<file path="src/rtl/dsp_pipe_stage_chain.sv">
// dsp_pipe_stage_chain
// DEPTH registered stages of WIDTH-bit samples with per-stage valid tags and a
// valid/ready handshake. Under backpressure, bubbles collapse toward the output.
// Flush clears every valid tag. Occupancy is the live count of valid stages.
// DEPTH=0 degenerates to a purely combinational bypass.
module dsp_pipe_stage_chain #(
    parameter int WIDTH = 18,
    parameter int DEPTH = 2,
    parameter int CNTW  = 5
) (
    input  logic             clk,
    input  logic             rst,
    input  logic             flush,
    input  logic             in_valid,
    output logic             in_ready,
    input  logic [WIDTH-1:0] in_data,
    output logic             out_valid,
    input  logic             out_ready,
    output logic [WIDTH-1:0] out_data,
    output logic [CNTW-1:0]  occupancy
);

    generate
        if (DEPTH == 0) begin : g_bypass
            logic unused_clk_rst;
            assign unused_clk_rst = ^{clk, rst};

            assign out_valid = in_valid & ~flush;
            assign out_data  = in_data;
            assign in_ready  = out_ready & ~flush;
            assign occupancy = '0;
        end else begin : g_chain
            logic [DEPTH-1:0] v_q, v_d;
            logic [WIDTH-1:0] d_q [DEPTH];
            logic [WIDTH-1:0] d_d [DEPTH];
            logic [DEPTH-1:0] adv;
            logic             push;
            logic [CNTW-1:0]  occ;

            // Stage advance from the output side. A stage is blocked only when
            // it and every stage in front of it are valid and the sink stalls.
            // Tracking that as a running AND avoids a comb self-loop on adv.
            always_comb begin : p_adv
                logic blocked;
                adv     = '0;
                blocked = ~out_ready;
                for (int i = DEPTH - 1; i >= 0; i--) begin
                    blocked = blocked & v_q[i];
                    adv[i]  = ~blocked;
                end
            end

            // in_ready depends only on stage state, out_ready and flush.
            // It never depends on in_valid.
            assign in_ready = adv[0] & ~flush;
            assign push     = in_valid & in_ready;

            // Next-state logic for the stages. Flush wins over any advance
            // and leaves the data registers alone.
            always_comb begin
                v_d = v_q;
                d_d = d_q;
                if (flush) begin
                    v_d = '0;
                end else begin
                    if (adv[0]) begin
                        v_d[0] = push;
                        if (push) begin
                            d_d[0] = in_data;
                        end
                    end
                    for (int i = 1; i < DEPTH; i++) begin
                        if (adv[i]) begin
                            v_d[i] = v_q[i-1];
                            if (v_q[i-1]) begin
                                d_d[i] = d_q[i-1];
                            end
                        end
                    end
                end
            end

            // Count of valid stages.
            always_comb begin
                occ = '0;
                for (int i = 0; i < DEPTH; i++) begin
                    occ = occ + CNTW'(v_q[i]);
                end
            end

            // Stage registers. Reset clears both the data and the valid tags.
            always_ff @(posedge clk or posedge rst) begin
                if (rst) begin
                    v_q <= '0;
                    for (int i = 0; i < DEPTH; i++) begin
                        d_q[i] <= '0;
                    end
                end else begin
                    v_q <= v_d;
                    d_q <= d_d;
                end
            end

            assign out_valid = v_q[DEPTH-1] & ~flush;
            assign out_data  = d_q[DEPTH-1];
            assign occupancy = occ;
        end
    endgenerate

endmodule

</file>
<file path="config.mk">
export PLATFORM = ihp-sg13g2
export DESIGN_NAME = dsp_pipe_stage_chain
export DESIGN_NICKNAME = d
export VERILOG_FILES = /design/src/rtl/dsp_pipe_stage_chain.sv
export SDC_FILE = /design/constraint.sdc
export NUM_CORES = 1
export LEC_CHECK = 0
export ABC_CLOCK_PERIOD_IN_PS = 1900
export BUFFER_PORTS_ARGS = -buffer_cell sg13g2_buf_2
export CORE_UTILIZATION = 40
export CTS_CLUSTER_SIZE = 5
export DETAILED_ROUTE_END_ITERATION = 6
export PLACE_DENSITY = 0.75
export REMOVE_ABC_BUFFERS = 1
export SYNTH_ARGS = -nofsm -noshare
export SYNTH_HDL_FRONTEND = slang
export SYNTH_SLANG_ARGS = --single-unit
</file>
<file path="constraint.sdc">
create_clock -name clk -period 1.9 [get_ports clk]
set_input_delay 0.38 -clock clk [delete_from_list [all_inputs] [get_ports clk]]
set_output_delay 0.38 -clock clk [all_outputs]
set_load 0.03 [all_outputs]
</file>
# Word level (Yosys, flattened, before mapping)
# Index checks and enable logic that the tools add are counted.
[word_totals] register_bits=38 inputBits=23 out_inout_bits=25 word_cells=21
[classes] add_sub_neg=1 n_eq_ne=2 muxes=3 bitwise_logic=9 n_reduce_logical=2
[op_table] operator="3-bit AND reduction" count=2
[op_table] operator="1-bit bitwise AND" count=5
[op_table] operator="2-bit inequality test (second input constant)" count=2
[op_table] operator="1-bit inverter" count=4
[op_table] operator="1-bit by 1-bit adder with 2-bit output" count=1
[op_table] operator="1-bit two-way mux" count=2
[op_table] operator="2-bit two-way mux" count=1

# Longest topological paths before layout
# Gate-level depths: netlist of run 1.
[depth] depth_word=8 ltp_mapped=5 depth_no_buf=3

# Least setup slack after synthesis of run 1
# Ideal clock, no wire load.
[synth_timing] path_type="input to output" from="in out_ready" to="out in_ready" arrival_time_ps=708 required_time_ps=1520 setup_slack_ps=812 stages=2 path_buffers=0 path_cell_list="nand3b_1 -> nor2b_1"
[synth_between] elab_chain_cells=5
[synth_rtl] element="start: declaration" line_no="18" source="input logic out_ready,"
[synth_rtl] element="1-bit inverter" line_no="46" source="blocked = ~out_ready;"
[synth_rtl] element="1-bit bitwise AND (2 in series)" line_no="48" source="blocked = blocked & v_q[i];"
[synth_rtl] element="1-bit inverter (no source line)"
[synth_rtl] element="1-bit bitwise AND" line_no="55" source="assign in_ready = adv[0] & ~flush;"
[synth_rtl] element="end: declaration" line_no="15" source="output logic in_ready,"
# No other way between the ends.

# Worst setup path in the final report of run 1
[layout_timing] from="reg g_chain.v_q[0]" to="out in_ready"
[layout_between] elab_chain_cells=3
[layout_rtl] element="start: declaration" line_no="33" source="logic [DEPTH-1:0] v_q, v_d;"
[layout_rtl] element="start signal: assignment" line_no="99" source="v_q <= v_d;"
[layout_rtl] element="1-bit bitwise AND" line_no="48"
[layout_rtl] element="1-bit inverter (no source line)"
[layout_rtl] element="1-bit bitwise AND" line_no="55"
# No other way between the ends.

==> results of run 1 <==
layout make-up:
class,instances,area (um^2),area share
tie cells,3,21.8,0.00664
inverters,3,16.3,0.00498
clock buffers,9,131,0.0398
flip-flops and latches,38,1860,0.567
repair buffers,53,464,0.142
clock inverters,2,10.9,0.00332
multi-input cells,46,775,0.236
per-stage QoR:
step                 util  total power [mW]  area [um^2]
floorplan               -              1.59         2670
global placement    0.444              1.72         3140
detailed placement  0.444              1.74         3140
CTS                 0.464              2.08         3280
global route        0.464              2.14         3280
finish              0.464              2.06         3280
worst reg2reg max path: stages (launching register included):
cell and delay, ps:
sg13g2_dfrbpq_1 230, sg13g2_nand3b_1 160, sg13g2_nand3b_1 160, sg13g2_buf_1 230
sg13g2_mux2_2 220
cells in the final DEF, fill, tap and decap left out, drive strengths merged:
master   n
a21oi    2
dfrbpq  38
nor2b    2
mux2    36
inv      5
and2     1
tielo    3
buf     62
xor2     1
nand3b   3
nand2b   1
how the worst min path moves through the flow:
stage | slack (ps) | cells after the start | endpoint
final | 320 | 1 | out_data[7]
after global routing | 300 | 2 | g_chain.v_q[1]
after CTS | 300 | 2 | g_chain.v_q[1]
after detailed placement | 310 | 1 | out_data[7]
after global placement | 310 | 1 | out_data[7]
after floorplan | 300 | 1 | g_chain.d_q[18]
power by group:
group | internal (mW) | switching, mW | total (mW)
clock | 0.176 | 0.169 | 0.346
sequential | 1.29 | 0.0579 | 1.35
combinational | 0.170 | 0.191 | 0.361
total | 1.64 | 0.418 | 2.06
cells in the mapped netlist (all sizes together):
master  number  area [um^2]
a21oi        2         18.1
and2         1         9.07
buf         25          259
dfrbpq      38         1860
inv          3         16.3
mux2        36          668
nand2b       1         9.07
nand3b       3         38.1
nor2b        2         18.1
tielo        1         7.26
xor2         1         14.5
logic make-up (layout without fill, tap and decap cells):
logic type                Yosys count  in the layout  synth area share
DFF                                38             38             0.638
muxes                              36             36             0.229
buffers and inverters              28             67            0.0945
and+or+nand+nor                     7              7            0.0255
AOI/OAI and AO/OA                   2              2           0.00622
other                               1              3           0.00249
xor gates and xnor gates            1              1           0.00497
flip-flops by register name, indices dropped and copies added (netlist names):
name and cells:
g_chain.v_q 2, g_chain.d_q 18, out_data 18
per-layer routing:
layer / track usage / part of all wire / vias up
Metal1: - / - / 470
Metal2: 0.119 / 0.55 / 361
Metal3: 0.0729 / 0.45 / 0
Metal4: 0 / 0 / 0
Metal5: 0 / 0 / -
==> flow_summary.json, run 1 <==
{
  "layout_net_count": 177,
  "route.metal3.wl_mm": 2.04,
  "clk_pin_slew_ps": 40,
  "setup.worst_path.class": "reg2out",
  "insertion_delay_ps": 220,
  "grt_antenna_before_repair": 0,
  "report.final.setup_viol": 0,
  "finalWirelength_mm": 4.51,
  "slowest_stage": "sg13g2_dfrbpq_1",
  "worstSetupEndpoint": "in_ready",
  "grt-ovfl-total": 0,
  "worst_hold_startpoint": "g_chain.d_q[25]",
  "slew-limit-headroom": 0.894,
  "syn-instance-count": 113,
  "final_period_minus_worst_setup_slack_ps": 1220,
  "via_count": 831,
  "clock_tree_from_tritoncts": "done",
  "path_delay_family": "simple AND/OR/NAND/NOR gates",
  "achievable-frequency_mhz": 819,
  "clock_sink_count": 38,
  "rsz0062_at_grt": "false",
  "required_ps": 1520,
  "number_of_max_fanout_violations_in_the_final_report": 0,
  "hold_viol_final": 0,
  "layout_worst_path_cycle_share": 0.643,
  "crit_path_cell_count": 3,
  "cts_made_buffers": 9,
  "power-per-cell-area_nw_per_um2": 628,
  "cp_data_arrival_time_ps": 840,
  "hold_path.class": "reg2reg",
  "via_count_of_the_first_global_routing_pass": 994,
  "floorplan.die_area_um2": 14500,
  "cts_root_buffer": "sg13g2_buf_4",
  "preCtsSetupSlack_ps": 571,
  "yosys_warnings": 1,
  "boundaryPins": 48,
  "postRouteAntennaNets": 0,
  "floorplan.die.width_um": 120,
  "cts_max_path_buffers": 2,
  "initial_core_util": 0.413,
  "grt_start_max_net_pins": 9,
  "worst-path-buf-inv": 1,
  "post-route-drc-count": 0,
  "drv_cap": 0,
  "slew_violations": 0,
  "drt-initial-drc-count": 21,
  "endpoint_kind": "primary output",
  "crit_path_start_kind": "register",
  "fillerInstances": 406,
  "dp_hpwl_mm": 3.63,
  "detail_route.wirelength.metal2_mm": 2.47,
  "critical_path.cell_chain": "nand3b_1, nor2b_1, buf_2",
  "worst_slew_pin_slew_ps": 266,
  "h_tree_lvl_count": 3,
  "setup.worst_path.start": "g_chain.v_q[0]",
  "cell_count_post_placement": 143,
  "detail_route.first_pass.iterations": 3,
  "fin_hold_ws_ps": 316,
  "place.gp.congestion": 0.521,
  "die_height_um": 120,
  "r2r_cells": 4,
  "cts-resized-gates": 0,
  "sequential_area_share_after_synthesis": 0.638,
  "postSynthRegisterBits": 38,
  "site_rows": 22,
  "synth_cell_type_count": 15,
  "setup_slack_reg_to_reg_ps": 780,
  "cts_stage_hold_buffer_count": 0,
  "worstReg2RegStart": "g_chain.v_q[0]",
  "vdd.ir_drop.worst_mv": 2.97,
  "first_pass_grt_wire_length_mm": 6.96,
  "fin_worst_skew_ps": 3.23,
  "grt_use_total": 0.0466,
  "coreArea_um2": 7070,
  "max_fo_critical_path": 5,
  "tap_cell_instance_count": 0,
  "post_synthesis_area_per_instance_um2": 25.8,
  "r2r_end": "g_chain.d_q[19]",
  "cellLeakagePower_nw": 258,
  "cts_post_setup_buffers_inserted": 0,
  "drt-wirelength-per-cell_um": 29.3,
  "setup_tns_ps": 0,
  "metal4_wire_length_um": 0,
  "cp_peak_stage_delay_ps": 230,
  "finalNonFillerCells": 154,
  "io_buffers": 44,
  "setup_ws_ps": 678,
  "antennaDiodeCount": 0,
  "syn-cell-area_um2": 2920,
  "vias_per_cell": 5.40,
  "synthesis_to_finish_area_growth_pct": 12.4,
  "status": "completed",
  "drive_gt1_frac": 0.396
}
(Power assumes the default switching activity.)
==> run 2, diff against run 1 <==
--- a/config.mk
+++ b/config.mk
@@ -5,12 +5,13 @@
 export SDC_FILE = /design/constraint.sdc
 export NUM_CORES = 1
 export LEC_CHECK = 0
-export ABC_CLOCK_PERIOD_IN_PS = 1900
+export ABC_AREA = 1
+export ABC_CLOCK_PERIOD_IN_PS = 1050
 export BUFFER_PORTS_ARGS = -buffer_cell sg13g2_buf_2
 export CORE_UTILIZATION = 40
 export CTS_CLUSTER_SIZE = 5
 export DETAILED_ROUTE_END_ITERATION = 6
-export PLACE_DENSITY = 0.75
+export PLACE_DENSITY = 0.76
 export REMOVE_ABC_BUFFERS = 1
 export SYNTH_ARGS = -nofsm -noshare
 export SYNTH_HDL_FRONTEND = slang
==> constraint.sdc (replaced) <==
create_clock -name clk -period 1.05 [get_ports clk]
set_input_delay 0.21 -clock clk [delete_from_list [all_inputs] [get_ports clk]]
set_output_delay 0.21 -clock clk [all_outputs]
set_load 0.03 [all_outputs]
==> flow_summary.json, run 2 <==
{
  "status": "completed",
  "synth_area_leader_cell": "sg13g2_dfrbpq_1",
  "die_height_um": 124,
  "cp_data_arrival_time_ps": 740,
  "cp_peak_stage_delay_ps": 230,
  "fin_worst_skew_ps": 3.12,
  "worst_hold_startpoint": "flush",
  "critical_path.cell_chain": "nand2_1, inv_1, a21oi_1, buf_2",
  "vdd.ir_drop.worst_mv": 9.14,
  "cts_post_setup_buffers_inserted": 0,
  "setup.worst_path.class": "reg2out",
  "drive_gt1_frac": 0.259,
  "boundaryPins": 48,
  "post_synthesis_area_per_instance_um2": 16.3,
  "synthesis_to_finish_area_growth_pct": 14.4,
  "antennaDiodeCount": 0,
  "drt-wirelength-per-cell_um": 21.9,
  "power.combinational.fraction": 0.146,
  "cellLeakagePower_nw": 272,
  "most-common-layout-cells": "sg13g2_nand2_1 (56), sg13g2_buf_2 (48), sg13g2_dfrbpq_1 (38), sg13g2_inv_1 (23), sg13g2_o21ai_1 (19)",
  "initial_core_util": 0.411,
  "finalWirelength_mm": 5.31,
  "hold_path.class": "in2reg",
  "final_period_minus_worst_setup_slack_ps": 953,
  "place.gp.congestion": 0.533,
  "yosys_warnings": 1,
  "synth-main-ff-cell": "sg13g2_dfrbpq_1",
  "r2r_end": "out_data[3]",
  "setup_slack_reg_to_reg_ps": 120,
  "power-per-cell-area_nw_per_um2": 949,
  "report.final.setup_viol": 0,
  "cts-resized-gates": 0,
  "stdcell_area_um2": 3630,
  "h_tree_lvl_count": 3,
  "drt-initial-drc-count": 63,
  "achievable-frequency_mhz": 1050,
  "slew-limit-headroom": 0.932,
  "postSynthRegisterBits": 38,
  "syn-instance-count": 195,
  "vias_per_cell": 5.09,
  "synth.area.top_cells": "sg13g2_dfrbpq_1 (59%), sg13g2_nand2_1 (13%), sg13g2_nand4_1 (6.2%)",
  "clock_tree_from_tritoncts": "done",
  "cell_count_post_placement": 232,
  "cts_made_buffers": 9,
  "syn-cell-area_um2": 3170,
  "slew_violations": 0,
  "cts_max_path_buffers": 2,
  "mostFrequentLayoutCell": "sg13g2_nand2_1",
  "p_int_mw": 2.75,
  "site_rows": 23,
  "fin_hold_ws_ps": 154,
  "min_to": "g_chain.v_q[0]",
  "fillerInstances": 473,
  "cts_root_buffer": "sg13g2_buf_4",
  "tap_cell_instance_count": 0,
  "worstReg2RegStart": "g_chain.v_q[1]",
  "grt-ovfl-total": 0,
  "via_count": 1238,
  "crit_path_start_kind": "register",
  "clk_pin_slew_ps": 40,
  "detail_route.first_pass.iterations": 4,
  "power.switching_fraction": 0.201,
  "power_switching_mw": 0.692,
  "finalNonFillerCells": 243,
  "cts_stage_hold_buffer_count": 0,
  "hold_depth": 2,
  "coreArea_um2": 7720,
  "layout_net_count": 266,
  "insertion_delay_ps": 220,
  "clock_sink_count": 38,
  "via_count_of_the_first_global_routing_pass": 1385,
  "reg_power_frac": 0.673,
  "rsz0062_at_grt": "false",
  "drv_cap": 0,
  "endpoint_kind": "primary output",
  "ys_top_cells_by_count": "sg13g2_nand2_1 (56), sg13g2_dfrbpq_1 (38), sg13g2_buf_1 (21), sg13g2_inv_1 (21), sg13g2_o21ai_1 (19)",
  "first_pass_grt_wire_length_mm": 8.55,
  "hold_viol_final": 0,
  "synth_cell_type_count": 16,
  "synth.most_common_cell": "sg13g2_nand2_1",
  "dp_hpwl_mm": 4.28,
  "grt_start_max_net_pins": 9,
  "sequential_area_share_after_synthesis": 0.587,
  "fin_util": 0.470,
  "max_fo_critical_path": 5,
  "post-route-drc-count": 0,
  "floorplan.die_area_um2": 15400,
  "grt_use_total": 0.0515,
  "floorplan.die.width_um": 124,
  "place_area_um2": 3490,
  "number_of_max_fanout_violations_in_the_final_report": 0,
  "post-synth-top-area-fraction": 0.587,
  "postRouteAntennaNets": 0,
  "r2r_cells": 5,
  "io_buffers": 44,
  "slowest_stage": "sg13g2_dfrbpq_1",
  "grt_antenna_before_repair": 0,
  "required_ps": 840,
  "power.share.clock": 0.181,
  "layout_worst_path_cycle_share": 0.907,
  "worst_slew_pin_slew_ps": 170
}
run 2: cell count changes in the layout (fill, tap and decap cells not counted), moves of 4 or more:
cell and delta:
sg13g2_mux2_2 -8, sg13g2_mux2_1 -28, sg13g2_buf_2 +4, sg13g2_buf_1 +7
sg13g2_inv_1 +18, sg13g2_nand4_1 +18, sg13g2_o21ai_1 +19, sg13g2_nand2_1 +56
run 2: per-stage QoR:
stage                     power [mW]  setup TNS [ps]  setup slack (ps)
after floorplan                 2.62          -10800              -324
after global placement          2.84               0               104
after detailed placement        2.85               0              70.5
after CTS                       3.48               0              84.7
after global routing            3.62               0              21.0
final                           3.44               0              97.4
run 2: cells by family (layout without fill, tap and decap cells):
kind of cell | after synthesis | count (layout) | share of synthesized area
AOI/OAI and AO/OA | 21 | 21 | 0.0600
other | 1 | 3 | 0.00229
xor gates and xnor gates | 1 | 1 | 0.00457
buffers and inverters | 56 | 102 | 0.145
and+or+nand+nor | 78 | 78 | 0.201
DFF | 38 | 38 | 0.587
run 2: cell type report:
type,instances,area (um^2),share of cell area
flip-flops and latches,38,1860,0.513
multi-input cells,100,844,0.233
repair buffers,68,628,0.173
inverters,23,132,0.0365
clock buffers,9,131,0.0360
tie cells,3,21.8,0.00600
clock inverters,2,10.9,0.00300
run 2: power groups by stage:
| stage | logic, mW | clock network, mW | registers (mW) |
|---|---|---|---|
| 6_report | 0.503 | 0.625 | 2.32 |
| 5_1_grt | 0.555 | 0.722 | 2.34 |
| 4_1_cts | 0.513 | 0.650 | 2.32 |
| 3_5_place_dp | 0.511 | 0 | 2.34 |
| 3_3_place_gp | 0.500 | 0 | 2.34 |
| 2_1_floorplan | 0.168 | 0 | 2.45 |
run 2: worst max path at each step:
stage,slack [ps],startpoint,to
detailed placement,70,out_ready,out_data[8]
global route,20,g_chain.v_q[0],in_ready
floorplan,-320,flush,out_data[0]
global placement,100,out_ready,out_data[0]
CTS,80,g_chain.v_q[1],in_ready
finish,100,g_chain.v_q[1],in_ready
run 2: layer usage:
metal	part of all wire	track usage	wire length, um
Metal5	0	0	0
Metal3	0.44	0.0819	2340
Metal2	0.54	0.130	2870
Metal4	0.018	0	98
run 2: critical path: cells and delay by family, from the launching register on:
kind	cells	cell delay (ps)
AO/OA/AOI/OAI	1	60
flip-flops	1	230
buffers and inverters	2	170
AND/OR/NAND/NOR	1	70
